**src/rtl/cpu_instruction_prefetch_ctrl_if.sv**
```systemverilog
// Fetch/return/FIFO-write bundle between the prefetch sequencer, instruction memory and instruction FIFO.
// The master side is the sequencer; the slave side is the memory/FIFO/pipeline environment.
interface cpu_instruction_prefetch_ctrl_if #(
    parameter int ADDRESS_BITS = 16,
    parameter int INSTR_BITS   = 16
);
    logic                             mem_rd_req;
    logic [ADDRESS_BITS-1:0]          mem_addr;
    logic                             mem_ready;
    logic                             mem_valid;
    logic [INSTR_BITS-1:0]            mem_data;
    logic                             branch;
    logic [ADDRESS_BITS-1:0]          branch_target;
    logic                             halt;
    logic                             fifo_rd;
    logic                             fifo_wr;
    logic [ADDRESS_BITS+INSTR_BITS-1:0] fifo_data;
    logic                             fifo_flush;

    modport master (
        output mem_rd_req, mem_addr, fifo_wr, fifo_data, fifo_flush,
        input  mem_ready, mem_valid, mem_data, branch, branch_target, halt, fifo_rd
    );

    modport slave (
        input  mem_rd_req, mem_addr, fifo_wr, fifo_data, fifo_flush,
        output mem_ready, mem_valid, mem_data, branch, branch_target, halt, fifo_rd
    );
endinterface

```
**src/rtl/cpu_instruction_prefetch_ctrl.sv**
```systemverilog
// In-order instruction prefetch sequencer: credit-limited fetches, PC-tagged FIFO writes, branch flush.
// Latency: request the cycle after reset/flush; return written to the FIFO in the mem_valid cycle.
// Backpressure: mem_addr holds while mem_ready=0; requests stop when occ+outstanding reaches FIFO capacity.
module cpu_instruction_prefetch_ctrl #(
    parameter int ADDRESS_BITS    = 16,
    parameter int INSTR_BITS      = 16,
    parameter int FIFO_DEPTH_BITS = 4,
    parameter int MAX_OUTSTANDING = 2,
    parameter int RESET_PC        = 0
) (
    input logic CLK,
    input logic RSTb,
    cpu_instruction_prefetch_ctrl_if.master bus
);
    localparam int CAP = (1 << FIFO_DEPTH_BITS) - 1;
    localparam logic [FIFO_DEPTH_BITS:0] LP_CAP  = (FIFO_DEPTH_BITS+1)'(CAP);
    localparam logic [1:0]               LP_MAXO = 2'(MAX_OUTSTANDING);
    localparam logic [ADDRESS_BITS-1:0]  LP_RPC  = ADDRESS_BITS'(RESET_PC);

    typedef enum logic {
        ST_FETCH = 1'b0,
        ST_FLUSH = 1'b1
    } state_t;

    state_t                       r_state;
    state_t                       w_state_nxt;
    logic [ADDRESS_BITS-1:0]      r_fetch_pc;
    logic [ADDRESS_BITS-1:0]      r_ret_pc;
    logic [FIFO_DEPTH_BITS-1:0]   r_occ;
    logic [1:0]                   r_outst;
    logic [1:0]                   r_discard;

    logic [FIFO_DEPTH_BITS:0]     w_credit_sum;
    logic                         w_credit_ok;
    logic                         w_mem_rd_req;
    logic                         w_fifo_wr;
    logic                         w_fifo_flush;
    logic                         w_accept;
    logic                         w_rd_eff;

    // Credit counts both stored words and words still in flight, so a FIFO slot is reserved per request.
    assign w_credit_sum = {1'b0, r_occ} + (FIFO_DEPTH_BITS+1)'(r_outst);
    assign w_credit_ok  = (r_outst < LP_MAXO) && (w_credit_sum < LP_CAP);
    assign w_accept     = w_mem_rd_req & bus.mem_ready;
    assign w_rd_eff     = bus.fifo_rd && (r_occ != '0);

    always_ff @(posedge CLK) begin
        if (!RSTb) begin
            r_state <= ST_FETCH;
        end else begin
            r_state <= w_state_nxt;
        end
    end

    always_comb begin
        w_state_nxt = ST_FETCH;
        case (r_state)
            ST_FETCH: w_state_nxt = bus.branch ? ST_FLUSH : ST_FETCH;
            ST_FLUSH: w_state_nxt = bus.branch ? ST_FLUSH : ST_FETCH;
            default:  w_state_nxt = ST_FETCH;
        endcase
    end

    // Outputs are gated by RSTb so nothing leaks out during the reset cycles themselves.
    always_comb begin
        w_mem_rd_req = 1'b0;
        w_fifo_flush = 1'b0;
        w_fifo_wr    = 1'b0;
        if (RSTb) begin
            w_fifo_wr = bus.mem_valid && (r_discard == '0) && !bus.branch;
            case (r_state)
                ST_FETCH: w_mem_rd_req = !bus.halt && !bus.branch && w_credit_ok;
                ST_FLUSH: w_fifo_flush = 1'b1;
                default:  w_mem_rd_req = 1'b0;
            endcase
        end
    end

    always_ff @(posedge CLK) begin
        if (!RSTb) begin
            r_fetch_pc <= LP_RPC;
            r_ret_pc   <= LP_RPC;
            r_occ      <= '0;
            r_outst    <= '0;
            r_discard  <= '0;
        end else begin
            r_outst <= r_outst + 2'(w_accept) - 2'(bus.mem_valid);
            if (bus.branch) begin
                // Everything still in flight after this cycle's return belongs to the old path.
                r_fetch_pc <= bus.branch_target;
                r_ret_pc   <= bus.branch_target;
                r_occ      <= '0;
                r_discard  <= r_outst - 2'(bus.mem_valid);
            end else begin
                if (w_accept) begin
                    r_fetch_pc <= r_fetch_pc + 1'b1;
                end
                if (w_fifo_wr) begin
                    r_ret_pc <= r_ret_pc + 1'b1;
                end
                if (r_state == ST_FLUSH) begin
                    r_occ <= '0;
                end else begin
                    r_occ <= r_occ + FIFO_DEPTH_BITS'(w_fifo_wr) - FIFO_DEPTH_BITS'(w_rd_eff);
                end
                if (bus.mem_valid && (r_discard != '0)) begin
                    r_discard <= r_discard - 1'b1;
                end
            end
        end
    end

    assign bus.mem_rd_req = w_mem_rd_req;
    assign bus.mem_addr   = r_fetch_pc;
    assign bus.fifo_wr    = w_fifo_wr;
    assign bus.fifo_data  = {r_ret_pc, bus.mem_data};
    assign bus.fifo_flush = w_fifo_flush;

endmodule

```
**src/flat_wrapper.sv**
```systemverilog
// flat-port wrapper written by rule: the top's interface ports become plain ports
module cpu_instruction_prefetch_ctrl_flat 
#(
    parameter int ADDRESS_BITS    = 16,
    parameter int INSTR_BITS      = 16,
    parameter int FIFO_DEPTH_BITS = 4,
    parameter int MAX_OUTSTANDING = 2,
    parameter int RESET_PC        = 0
)
  (CLK, RSTb, bus_mem_rd_req, bus_mem_addr, bus_fifo_wr, bus_fifo_data, bus_fifo_flush, bus_mem_ready, bus_mem_valid, bus_mem_data, bus_branch, bus_branch_target, bus_halt, bus_fifo_rd);
  cpu_instruction_prefetch_ctrl_if #(.ADDRESS_BITS(ADDRESS_BITS), .INSTR_BITS(INSTR_BITS)) bus_i ();
  input logic CLK;
  input logic RSTb;
  output wire logic [$bits(bus_i.mem_rd_req)-1:0] bus_mem_rd_req;
  output wire logic [$bits(bus_i.mem_addr)-1:0] bus_mem_addr;
  output wire logic [$bits(bus_i.fifo_wr)-1:0] bus_fifo_wr;
  output wire logic [$bits(bus_i.fifo_data)-1:0] bus_fifo_data;
  output wire logic [$bits(bus_i.fifo_flush)-1:0] bus_fifo_flush;
  input wire logic [$bits(bus_i.mem_ready)-1:0] bus_mem_ready;
  input wire logic [$bits(bus_i.mem_valid)-1:0] bus_mem_valid;
  input wire logic [$bits(bus_i.mem_data)-1:0] bus_mem_data;
  input wire logic [$bits(bus_i.branch)-1:0] bus_branch;
  input wire logic [$bits(bus_i.branch_target)-1:0] bus_branch_target;
  input wire logic [$bits(bus_i.halt)-1:0] bus_halt;
  input wire logic [$bits(bus_i.fifo_rd)-1:0] bus_fifo_rd;
  assign bus_mem_rd_req = bus_i.mem_rd_req;
  assign bus_mem_addr = bus_i.mem_addr;
  assign bus_fifo_wr = bus_i.fifo_wr;
  assign bus_fifo_data = bus_i.fifo_data;
  assign bus_fifo_flush = bus_i.fifo_flush;
  assign bus_i.mem_ready = bus_mem_ready;
  assign bus_i.mem_valid = bus_mem_valid;
  assign bus_i.mem_data = bus_mem_data;
  assign bus_i.branch = bus_branch;
  assign bus_i.branch_target = bus_branch_target;
  assign bus_i.halt = bus_halt;
  assign bus_i.fifo_rd = bus_fifo_rd;
  cpu_instruction_prefetch_ctrl #(.ADDRESS_BITS(ADDRESS_BITS), .INSTR_BITS(INSTR_BITS), .FIFO_DEPTH_BITS(FIFO_DEPTH_BITS), .MAX_OUTSTANDING(MAX_OUTSTANDING), .RESET_PC(RESET_PC)) u_core (.CLK(CLK), .RSTb(RSTb), .bus(bus_i));
endmodule
```
**config.mk**
```make
export PLATFORM = ihp-sg13g2
export DESIGN_NAME = cpu_instruction_prefetch_ctrl_flat
export DESIGN_NICKNAME = d
export VERILOG_FILES = /design/src/rtl/cpu_instruction_prefetch_ctrl_if.sv /design/src/rtl/cpu_instruction_prefetch_ctrl.sv /design/src/flat_wrapper.sv
export SDC_FILE = /design/constraint.sdc
export NUM_CORES = 1
export LEC_CHECK = 0
export ABC_CLOCK_PERIOD_IN_PS = 1320
export BUFFER_PORTS_ARGS = -buffer_cell sg13g2_buf_2
export CORE_UTILIZATION = 48
export CTS_CLUSTER_DIAMETER = 150
export CTS_CLUSTER_SIZE = 4
export DETAILED_ROUTE_END_ITERATION = 10
export MAX_ROUTING_LAYER = Metal4
export PLACE_DENSITY = 0.9
export SLEW_MARGIN = 30
export SYNTH_ARGS = -nofsm -noshare
export SYNTH_HDL_FRONTEND = slang
export SYNTH_SLANG_ARGS = --single-unit
```
**constraint.sdc**
```tcl
create_clock -name CLK -period 1.32 [get_ports CLK]
set_clock_uncertainty 0.2 [all_clocks]
set_input_delay 0 -clock CLK [delete_from_list [all_inputs] [get_ports CLK]]
set_output_delay 0 -clock CLK [all_outputs]
set_load 0.005 [all_outputs]
```
Yosys cells after proc, flatten, opt, wreduce, memory -nomap -nowiden
Index checks and enable logic that the tools add are counted.

word-level totals
  input bits = 39
  register bits after elaboration = 41
  output and inout bits = 51

operators by class
  muxes and demuxes = 12
  reductions and logical operators = 16
  order comparisons = 2
  add/subtract/negate cells = 9
  bitwise gates (word level) = 2

operators with widths
  cell                                                                           number
  16-bit 2-to-1 mux                                                              4
  16-bit by 1-bit adder with 16-bit output (second input constant)               2
  2-bit nonzero test                                                             4
  1-bit logical AND                                                              7
  1-bit 2-to-1 mux                                                               6
  4-bit by 2-bit adder with 5-bit output                                         1
  5-bit by 4-bit less-than comparator with 1-bit output (second input constant)  1
  4-bit by 1-bit adder with 4-bit output                                         1
  2-bit 2-to-1 mux                                                               2
  4-bit nonzero test                                                             1
  2-bit by 1-bit subtractor with 2-bit output                                    2
  4-bit by 1-bit subtractor with 4-bit output                                    1
  3-bit OR reduction                                                             1
  2-bit by 1-bit adder with 2-bit output                                         1
  1-bit zero test                                                                2
  2-bit zero test                                                                1
  2-bit less-than comparator (second input constant)                             1
  2-bit by 1-bit subtractor with 2-bit output (second input constant)            1
  1-bit bitwise AND                                                              1
  1-bit NOT                                                                      1

Longest topological paths before layout
Gate-level depths: netlist of the first run.

  word-level depth = 9
  depth in mapped cells = 9

Worst setup path before layout of the first run
Ideal clock, no wire load.

  path type = register to register
  start = register u_core.r_ret_pc[1]
  end = register u_core.r_ret_pc[15]
  arrival = 1.057 ns
  data required time = 0.992 ns
  stages on the path, launching flop included = 6
  setup slack = -0.065 ns
  library setup time = 0.128 ns
  clock period less this slack = 1.385 ns
  path through = dfrbpq_1 -> nand4_1 -> nor4_2 -> nand4_1 -> xor2_1 -> o21ai_1

on the way
  cells in the longest elaborated chain, start to end = 3

RTL lines
  element                                   line                                 text
  from (decl)                               cpu_instruction_prefetch_ctrl.sv:28  logic [ADDRESS_BITS-1:0] r_ret_pc;
  from (signal assigned)                    cpu_instruction_prefetch_ctrl.sv:91  r_ret_pc <= bus.branch_target;
  from (signal assigned)                    cpu_instruction_prefetch_ctrl.sv:99  r_ret_pc <= r_ret_pc + 1'b1;
  16-bit by 1-bit adder with 16-bit output  cpu_instruction_prefetch_ctrl.sv:99
  16-bit 2-to-1 mux                         cpu_instruction_prefetch_ctrl.sv:98  if (w_fifo_wr) begin
  16-bit 2-to-1 mux                         cpu_instruction_prefetch_ctrl.sv:88  if (bus.branch) begin

No other way between the ends. The select of a mux whose other input is x is not followed.
A chain may end at the register's enable or synchronous reset.

Worst setup path after layout of the first run
  start = register u_core.r_ret_pc[3]
  end = register u_core.r_ret_pc[8]

The elaborated chain is that of the path after synthesis.

==> flow_metrics.env, run 1 <==
export IMPL_status="finished, violations left"
export IMPL_failed_checks="setup timing"
export IMPL_crit_buf_inv=1
export IMPL_cts_tree="built"
export IMPL_cpMaxStageDelayCell="dfrbpq_2"
export IMPL_rsz0062_at_grt="yes"
export IMPL_final_antenna_net_count=0
export IMPL_avgSynthCellArea_um2=14.7
export IMPL_cts_buffers=9
export IMPL_grt_max_degree=9
export IMPL_worstPathArrival_ns=1.34
export IMPL_clk_pin_slew_worst_paths_ns=0.05
export IMPL_yosys_area_top_type_share_pct=42.2
export IMPL_cp_end_kind="register"
export IMPL_min_period_ns=1.43
export IMPL_syn_inst=324
export IMPL_maxSlewHeadroom_pct=90.9
export IMPL_portBuffers=57
export IMPL_die_w_um=135
export IMPL_fin_nets=557
export IMPL_routed_wl_um=15600
export IMPL_worst_path_largest_cell_delay_ns=0.20
export IMPL_setup_viol=25
export IMPL_fillers=331
export IMPL_cts_path_max_buffers=2
export IMPL_grt_pass1_wl_um=20700
export IMPL_crit_path_end="u_core.r_ret_pc[8]$_SDFFE_PN0P_"
export IMPL_syn2layout_area_growth_pct=49.1
export IMPL_finalHoldViolCount=0
export IMPL_vias=3416
export IMPL_synth_xor_area_share_pct=4.27
export IMPL_seq_area_um2=2020
export IMPL_worstPathMaxFanout=3
export IMPL_tightestPinTransition_ns=0.227
export IMPL_ir_drop_mv=4.78
export IMPL_die_area_um2=18100
export IMPL_dpl_hpwl_um=9130
export IMPL_worstSetupPathDepth=6
export IMPL_synthSimpleGateAreaFrac_pct=27.7
export IMPL_hold_class="in2reg"
export IMPL_reg2reg_setup_slack_ns=-0.11
export IMPL_gp_congestion=0.618
export IMPL_rows=25
export IMPL_metal4_usage_pct=1.71
export IMPL_max_cap_violations=0
export IMPL_clk_latency_ns=0.24
export IMPL_cp_startpoint="u_core.r_ret_pc[3]$_SDFFE_PN0P_"
export IMPL_required_ns=1.24
export IMPL_synthTopCellsByArea="dfrbpq_1 (42%), a21oi_1 (6.3%), o21ai_1 (4.8%), buf_1 (4.0%), xnor2_1 (3.7%)"
export IMPL_start_util_pct=51.0
export IMPL_hold_ws_ns=0.0370
export IMPL_io_pins=90
export IMPL_remaining_drc_errors=0
export IMPL_synth_comb_area_leader="simple AND/OR/NAND/NOR gates"
export IMPL_ys_types=34
export IMPL_n_antenna_cell=0
export IMPL_crit_type="reg2reg"
export IMPL_period_share_pct=108
export IMPL_drv_fanout=0
export IMPL_r2r_cells=6
export IMPL_fmax_mhz=701
export IMPL_ys_seq_area_share_pct=42.2
export IMPL_drive_gt1_share_pct=25.8
export IMPL_fin_cells=523
export IMPL_multi_input_area_um2=2580
export IMPL_top_usage_layer="Metal2"
export IMPL_htreeDepth=3
export IMPL_cts_sinks=41
export IMPL_use_metal3_pct=14.0
export IMPL_grt_pass1_vias=3118
export IMPL_grt_overflow=0
export IMPL_coreArea_um2=9340
export IMPL_taps=0
export IMPL_hold_start="RSTb"
export IMPL_first_iter_violations=453
export IMPL_p_leak_nw=209
export IMPL_yosys_area_top_type="dfrbpq_1"
export IMPL_grt_usage_pct=14.3
export IMPL_syn_cell_area_um2=4760
export IMPL_cpMostUsedCell="nand4_1"
export IMPL_metal2_usage_pct=27.3
export IMPL_layout_cells_most_common="buf_2"
export IMPL_cts_root_buf="buf_4"
export IMPL_cp_top_family="simple AND/OR/NAND/NOR gates"
export IMPL_path_cells="nand4_1 -> buf_1 -> nor2_1 -> nand4_1 -> mux2_1 -> a21oi_1"
export IMPL_powerDensity_nw_per_um2=404
export IMPL_mostFrequentLayoutCells="buf_2 (69), buf_1 (53), dlygate4sd3_1 (41), tiehi (41), dfrbpq_1 (34)"
export IMPL_maxSlewViolCount=0
export IMPL_dp_cells=446
export IMPL_yosysWarnings=1
export IMPL_synthMuxAreaShare_pct=2.67
export IMPL_dieHeight_um=135
export IMPL_reg2reg_to="u_core.r_ret_pc[8]$_SDFFE_PN0P_"
export IMPL_start_kind="register"
export IMPL_synth_compound_area_share_pct=15.6
export IMPL_post_drt_wl_per_cell_um=29.9
export IMPL_viasPerCell=6.53
export IMPL_dr_pass1_iters=4
export IMPL_ys_ff_latch=41
export IMPL_antenna_found_initial=0
export IMPL_timing_rr_start="u_core.r_ret_pc[3]$_SDFFE_PN0P_"
export IMPL_layout_setup_ws_ns=-0.106
==> layout make-up <==
class	count	area share [%]
multi-input cells	236	36.3
inverters	12	0.997
tie cells	41	4.19
flip-flops and latches	41	28.5
repair buffers	177	27.7
clock buffers	9	1.84
clock inverters	7	0.537
==> state kept, by name, indices dropped and copies added, names as in the netlist <==
signal and flops:
u_core.bus.mem_addr 16, u_core.r_ret_pc 16, u_core.r_occ 4, u_core.r_discard 2
u_core.r_outst 2, u_core.r_state 1
==> cells by family after synthesis <==
| group | count (synthesis) |
|---|---|
| other cells | 1 |
| xor+xnor | 14 |
| compound gates | 76 |
| flops | 41 |
| buf+inv | 46 |
| simple gates | 139 |
| mux | 7 |
==> through the flow <==
stage	utilization [%]	setup slack (ns)	power, W	TNS [ns]	area (um^2)
2_1_floorplan	-	-0.0314	0.00199	-0.0396	5080
3_3_place_gp	62.2	0.0124	0.00213	0	5810
3_5_place_dp	62.2	-0.0374	0.00214	-0.0711	5810
4_1_cts	71.8	-0.0141	0.00279	-0.0283	6710
5_1_grt	76.0	-0.145	0.00296	-2.48	7100
6_report	76.0	-0.106	0.00287	-0.969	7100
==> synth_stat cells <==
cell type	n
buf_8	1
a21oi_1	33
xnor2_1	12
or4_1	3
nand2b_1	7
tiehi	1
nor3_1	7
buf_1	26
buf_4	2
nor2_1	21
and4_1	4
nand3_1	16
nand3b_1	4
xor2_1	2
or3_1	2
or2_1	2
a21o_1	5
o21ai_1	25
mux2_1	7
nor4_1	10
nor4_2	1
nand2_1	23
nor2b_2	1
nor2b_1	5
and2_1	12
and3_1	4
nor2_2	2
buf_2	5
a221oi_1	3
inv_2	1
inv_1	11
dfrbpq_1	41
a22oi_1	10
nand4_1	15
==> repair_timing <==
item                                    CTS  global route
resized for setup                         5            46
setup buffers                             1            20
hold buffers                             41             0
hold endpoints to repair                 56             0
gates cloned                              0             0
endpoints found under the setup margin    7            38
pin swaps                                 3            57
==> layer usage <==
| metal | wire length, um | vias to the layer above |
|---|---|---|
| Metal1 | - | 1534 |
| Metal2 | 7530 | 1577 |
| Metal3 | 5970 | 305 |
| Metal4 | 2120 | 0 |
| Metal5 | 0 | - |
==> worst min-delay path, cell delays in order <==
cell	delay (ns)
buf_2	0.07
nand2b_1	0.04
or3_1	0.10
buf_1	0.14
o21ai_1	0.08
==> where the power goes <==
group | total (W) | internal [W] | switching, W
registers | 0.00180 | 0.00176 | 0.0000357
clock network | 0.000597 | 0.000267 | 0.000330
logic | 0.000471 | 0.000230 | 0.000241
==> worst min path at each step <==
| stage | endpoint | cells after the start |
|---|---|---|
| 5_1_grt | u_core.bus.mem_addr[0]$_SDFFE_PN0P_ | 4 |
| 3_3_place_gp | bus_fifo_data[5] | 0 |
| 2_1_floorplan | bus_fifo_data[0] | 1 |
| 6_report | u_core.r_ret_pc[15]$_SDFFE_PN0P_ | 5 |
| 3_5_place_dp | bus_fifo_data[5] | 0 |
| 4_1_cts | u_core.bus.mem_addr[3]$_SDFFE_PN0P_ | 4 |
Power figures use the tool's default switching activity.
==> run 2, diff against run 1 <==
Settings changed: SKIP_CTS_REPAIR_TIMING from default to 1.
==> flow_metrics.env, run 2 (synthesis gave the netlist of run 1 again) <==
export IMPL_ir_drop_mv=4.15
export IMPL_crit_type="reg2reg"
export IMPL_drive_gt1_share_pct=22.9
export IMPL_fin_nets=553
export IMPL_rows=25
export IMPL_vias=3239
export IMPL_drv_fanout=0
export IMPL_clk_latency_ns=0.24
export IMPL_fin_cells=519
export IMPL_period_share_pct=103
export IMPL_remaining_drc_errors=0
export IMPL_layout_setup_ws_ns=-0.0441
export IMPL_worstPathArrival_ns=1.28
export IMPL_gp_congestion=0.618
export IMPL_grt_overflow=0
export IMPL_cts_root_buf="buf_4"
export IMPL_antenna_found_initial=0
export IMPL_portBuffers=57
export IMPL_cp_top_family="simple AND/OR/NAND/NOR gates"
export IMPL_cts_sinks=41
export IMPL_dpl_hpwl_um=9130
export IMPL_start_util_pct=51.0
export IMPL_final_area_um2=6990
export IMPL_finalHoldViolCount=0
export IMPL_maxSlewViolCount=0
export IMPL_max_cap_violations=0
export IMPL_grt_max_degree=9
export IMPL_coreArea_um2=9340
export IMPL_cpMostUsedCell="nand4_1"
export IMPL_placed_area_um2=5810
export IMPL_syn2layout_area_growth_pct=46.7
export IMPL_failed_checks="setup timing"
export IMPL_taps=0
export IMPL_setup_viol=14
export IMPL_worst_path_largest_cell_delay_ns=0.20
export IMPL_io_pins=90
export IMPL_routed_wl_um=14300
export IMPL_grt_pass1_vias=2767
export IMPL_first_iter_violations=353
export IMPL_clk_pin_slew_worst_paths_ns=0.05
export IMPL_die_area_um2=18100
export IMPL_dp_cells=446
export IMPL_cts_tree="built"
export IMPL_required_ns=1.24
export IMPL_path_cells="nand4_1 -> buf_1 -> nor2_1 -> nand4_1 -> mux2_1 -> a21oi_1"
export IMPL_min_period_ns=1.36
export IMPL_grt_usage_pct=11.9
export IMPL_die_w_um=135
export IMPL_cts_path_max_buffers=2
export IMPL_final_util_pct=74.8
export IMPL_crit_buf_inv=1
export IMPL_mostFrequentLayoutCells="buf_2 (68), buf_1 (54), dlygate4sd3_1 (41), tiehi (41), dfrbpq_1 (35)"
export IMPL_htreeDepth=3
export IMPL_final_antenna_net_count=0
export IMPL_cp_end_kind="register"
export IMPL_n_antenna_cell=0
export IMPL_maxSlewHeadroom_pct=90.2
export IMPL_powerDensity_nw_per_um2=407
export IMPL_fin_total_pwr_w=0.00284
export IMPL_worstPathMaxFanout=3
export IMPL_hold_class="in2reg"
export IMPL_dieHeight_um=135
export IMPL_setup_tns_ns=-0.415
export IMPL_start_kind="register"
export IMPL_rsz0062_at_grt="yes"
export IMPL_p_leak_nw=209
export IMPL_fillers=365
export IMPL_cts_buffers=9
export IMPL_layout_cells_most_common="buf_2"
export IMPL_grt_pass1_wl_um=17300
export IMPL_post_drt_wl_per_cell_um=27.6
export IMPL_cpMaxStageDelayCell="dfrbpq_2"
export IMPL_dr_pass1_iters=4
export IMPL_tightestPinTransition_ns=0.247
export IMPL_fmax_mhz=733
export IMPL_status="finished, violations left"
export IMPL_viasPerCell=6.24
==> run 2: changes by cell type in the layout (fill, tap and decap cells not counted), sizes merged <==
cell,previous run,this run
buf,145,141
==> run 2: path summary, 6_finish.rpt <==
path	from	end	slack, ns	cells after the start
worst max register to register	u_core.r_ret_pc[1]$_SDFFE_PN0P_	u_core.r_ret_pc[8]$_SDFFE_PN0P_	-0.04	6
worst min-delay path	bus_branch	u_core.r_ret_pc[3]$_SDFFE_PN0P_	0.03	4
worst max-delay path	u_core.r_ret_pc[1]$_SDFFE_PN0P_	u_core.r_ret_pc[8]$_SDFFE_PN0P_	-0.04	6
worst min register to register	u_core.bus.mem_addr[15]$_SDFFE_PN0P_	u_core.bus.mem_addr[15]$_SDFFE_PN0P_	0.15	2
==> run 2: power by group <==
part	total, W	internal, W	switching (W)
registers	0.00180	0.00176	0.0000335
clock network	0.000592	0.000267	0.000325
logic	0.000453	0.000225	0.000228
total	0.00284	0.00226	0.000586
==> run 2: layer usage <==
layer,up-vias,GRT usage [%],routed length (um)
Metal1,1522,-,-
Metal2,1510,22.2,7100
Metal5,-,-,0
Metal3,207,12.6,5690
Metal4,0,0.701,1520
==> run 2: cell type report <==
class	instances	area [um^2]	area share, %
sequential	41	2020	28.9
tie	41	298	4.26
multi-input combinational	236	2540	36.3
clock buffer	9	131	1.87
inverter	12	68.9	0.987
timing repair buffer	173	1900	27.1
clock inverter	7	38.1	0.545
==> run 2: worst min-delay path: cells and delay by family <==
family	cells	cell delay [ns]
simple gates	1	0.04
buf+inv	2	0.24
compound gates	1	0.15
==> run 2: through the flow <==
step | setup slack (ns) | hold slack [ns]
6_report | -0.0441 | 0.0293
5_1_grt | -0.123 | 0.0349
3_3_place_gp | 0.0124 | -0.200
3_5_place_dp | -0.0374 | -0.200
2_1_floorplan | -0.0314 | -0.147
4_1_cts | -0.0651 | -0.257
==> run 3, diff against run 2 <==
Settings changed: ABC_AREA from default to 1, CORE_UTILIZATION 48 to 47, PLACE_DENSITY 0.9 to 0.78, RECOVER_POWER from default to 25.
==> flow_metrics.env, run 3 <==
export IMPL_route_metal4_wl_um=498
export IMPL_netSwitchingPower_w=0.000553
export IMPL_grt_pass1_vias=2575
export IMPL_min_path_cells=7
export IMPL_portBuffers=57
export IMPL_hold_start="bus_branch"
export IMPL_grt_usage_pct=11.0
export IMPL_cts_tree="built"
export IMPL_fin_nets=571
export IMPL_grt_overflow=0
export IMPL_wl_metal2_um=6330
export IMPL_grt_max_degree=9
export IMPL_synth_compound_area_share_pct=17.4
export IMPL_dieHeight_um=132
export IMPL_die_w_um=132
export IMPL_hold_ws_ns=-0.0133
export IMPL_clk_latency_ns=0.23
export IMPL_yosys_area_top_type="dfrbpq_1"
export IMPL_synthSimpleGateAreaFrac_pct=22.6
export IMPL_timing_rr_start="u_core.r_ret_pc[2]$_SDFFE_PN0P_"
export IMPL_fin_cells=537
export IMPL_grt_pass1_wl_um=15600
export IMPL_clk_pin_slew_worst_paths_ns=0.05
export IMPL_yosysMostFrequentCell="a21oi_1"
export IMPL_powerDensity_nw_per_um2=406
export IMPL_cts_sinks=41
export IMPL_gp_congestion=0.625
export IMPL_worstPathMaxFanout=3
export IMPL_finalHoldViolCount=3
export IMPL_rows=25
export IMPL_remaining_drc_errors=0
export IMPL_ys_types=26
export IMPL_clkPwrFrac_pct=20.5
export IMPL_hold_class="in2reg"
export IMPL_io_pins=90
export IMPL_period_share_pct=124
export IMPL_reg2reg_setup_slack_ns=-0.32
export IMPL_final_area_um2=6950
export IMPL_avgSynthCellArea_um2=13.9
export IMPL_max_cap_violations=0
export IMPL_synth_top_flop_cell="dfrbpq_1"
export IMPL_crit_type="reg2reg"
export IMPL_yosysWarnings=1
export IMPL_post_drt_wl_per_cell_um=21.5
export IMPL_dpl_hpwl_um=8010
export IMPL_final_antenna_net_count=0
export IMPL_coreArea_um2=9160
export IMPL_placed_area_um2=5700
export IMPL_drive_gt1_share_pct=25.5
export IMPL_cts_path_max_buffers=2
export IMPL_maxSlewHeadroom_pct=92.2
export IMPL_die_area_um2=17500
export IMPL_worstPathArrival_ns=1.55
export IMPL_ys_seq_area_share_pct=45.0
export IMPL_viasPerCell=5.23
export IMPL_maxSlewViolCount=0
export IMPL_mostFrequentLayoutCells="buf_1 (71), buf_2 (63), inv_1 (45)"
export IMPL_dp_cells=466
export IMPL_failed_checks="hold timing, setup timing"
export IMPL_start_util_pct=48.7
export IMPL_cts_buffers=9
export IMPL_rsz0062_at_grt="yes"
export IMPL_ir_drop_mv=4.63
export IMPL_setup_viol=39
export IMPL_synthTopCellsByArea="dfrbpq_1 (45%), a21oi_1 (10%), nand2_1 (6.5%), inv_1 (5.4%), nand3_1 (4.5%)"
export IMPL_layout_setup_ws_ns=-0.322
export IMPL_min_to="u_core.r_occ[2]$_SDFF_PP0_"
export IMPL_synth_commonest_cells="a21oi_1 (49), inv_1 (44), dfrbpq_1 (41)"
export IMPL_yosys_area_top_type_share_pct=45.0
export IMPL_r2r_cells=12
export IMPL_first_iter_violations=171
export IMPL_layout_cells_most_common="buf_1"
export IMPL_p_sw_share_pct=19.6
export IMPL_dr_pass1_iters=4
export IMPL_taps=0
export IMPL_min_period_ns=1.64
export IMPL_required_ns=1.23
export IMPL_p_int_w=0.00227
export IMPL_antenna_found_initial=0
export IMPL_htreeDepth=3
export IMPL_ys_ff_latch=41
export IMPL_status="finished, violations left"
export IMPL_tightestPinTransition_ns=0.195
export IMPL_start_kind="register"
export IMPL_synthMuxAreaShare_pct=0
export IMPL_pre_cts_ws_ns=-0.209
export IMPL_syn2layout_area_growth_pct=55.7
export IMPL_synth_comb_area_leader="simple AND/OR/NAND/NOR gates"
export IMPL_p_leak_nw=197
export IMPL_seqPwrFrac_pct=63.9
export IMPL_reg2reg_to="u_core.r_ret_pc[13]$_SDFFE_PN0P_"
export IMPL_syn_inst=321
export IMPL_n_antenna_cell=0
export IMPL_final_util_pct=75.9
export IMPL_drv_fanout=0
export IMPL_wl_metal3_um=4690
export IMPL_vias=2811
export IMPL_syn_cell_area_um2=4470
export IMPL_combPwrFrac_pct=15.6
export IMPL_synth_xor_area_share_pct=4.55
export IMPL_cts_root_buf="buf_4"
export IMPL_routed_wl_um=11500
export IMPL_cp_end_kind="register"
export IMPL_fmax_mhz=609
## run 3: metrics by stage
step           setup TNS, ns  power [W]
2_1_floorplan          -2.53    0.00199
3_3_place_gp           -1.45    0.00212
3_5_place_dp           -2.32    0.00213
4_1_cts                -2.20    0.00270
5_1_grt                -9.96    0.00293
6_report               -6.07    0.00282
## run 3: cell families (layout without fill, tap and decap cells)
group                     count (synthesis)  in the layout
other                                     1             41
and+or+nand+nor                         112            112
buffers and inverters                    72            248
AOI/OAI and AO/OA                        81             81
DFF                                      41             41
xor gates and xnor gates                 14             14
## run 3: layer usage
layer	vias to the layer above	share of wire, %	GRT usage (%)
Metal5	-	0	-
Metal4	0	4.3	0.377
Metal3	82	41	11.7
Metal2	1255	55	20.7
Metal1	1474	-	-
## run 3: cell type report
| cell class | count | area, um^2 |
|---|---|---|
| multi-input cells | 207 | 2100 |
| clock inverters | 7 | 38.1 |
| repair buffers | 186 | 2100 |
| tie cells | 41 | 298 |
| fillers | 401 | 2210 |
| flip-flops and latches | 41 | 2020 |
| clock buffers | 9 | 131 |
| inverters | 46 | 269 |
## run 3: worst max-delay path by stage
stage,start,end,depth (start not counted)
after floorplan,u_core.r_ret_pc[0]$_SDFFE_PN0P_,u_core.r_ret_pc[15]$_SDFFE_PN0P_,10
after global placement,u_core.bus.mem_addr[2]$_SDFFE_PN0P_,u_core.bus.mem_addr[15]$_SDFFE_PN0P_,10
after detailed placement,u_core.bus.mem_addr[3]$_SDFFE_PN0P_,u_core.bus.mem_addr[15]$_SDFFE_PN0P_,10
after CTS,u_core.bus.mem_addr[3]$_SDFFE_PN0P_,u_core.bus.mem_addr[13]$_SDFFE_PN0P_,11
after global routing,u_core.r_ret_pc[3]$_SDFFE_PN0P_,u_core.r_ret_pc[13]$_SDFFE_PN0P_,12
final,u_core.r_ret_pc[2]$_SDFFE_PN0P_,u_core.r_ret_pc[13]$_SDFFE_PN0P_,12
## run 3: critical path: stages, from the launching register on
cell      delay, ns
dfrbpq_2       0.19
inv_1          0.05
nor3_2         0.11
nand4_1        0.16
nor3_2         0.12
nand4_1        0.17
buf_1          0.11
buf_2          0.08
nor2_1         0.08
inv_1          0.06
nand2_1        0.04
nand3_1        0.08
a21oi_1        0.07
## run 3: power groups by stage
stage          Combinational, W  Sequential [W]  Clock, W
4_1_cts                0.000307         0.00180  0.000591
3_5_place_dp           0.000305         0.00182         0
5_1_grt                0.000483         0.00181  0.000637
3_3_place_gp           0.000297         0.00182         0
6_report               0.000441         0.00180  0.000577
2_1_floorplan          0.000166         0.00182         0
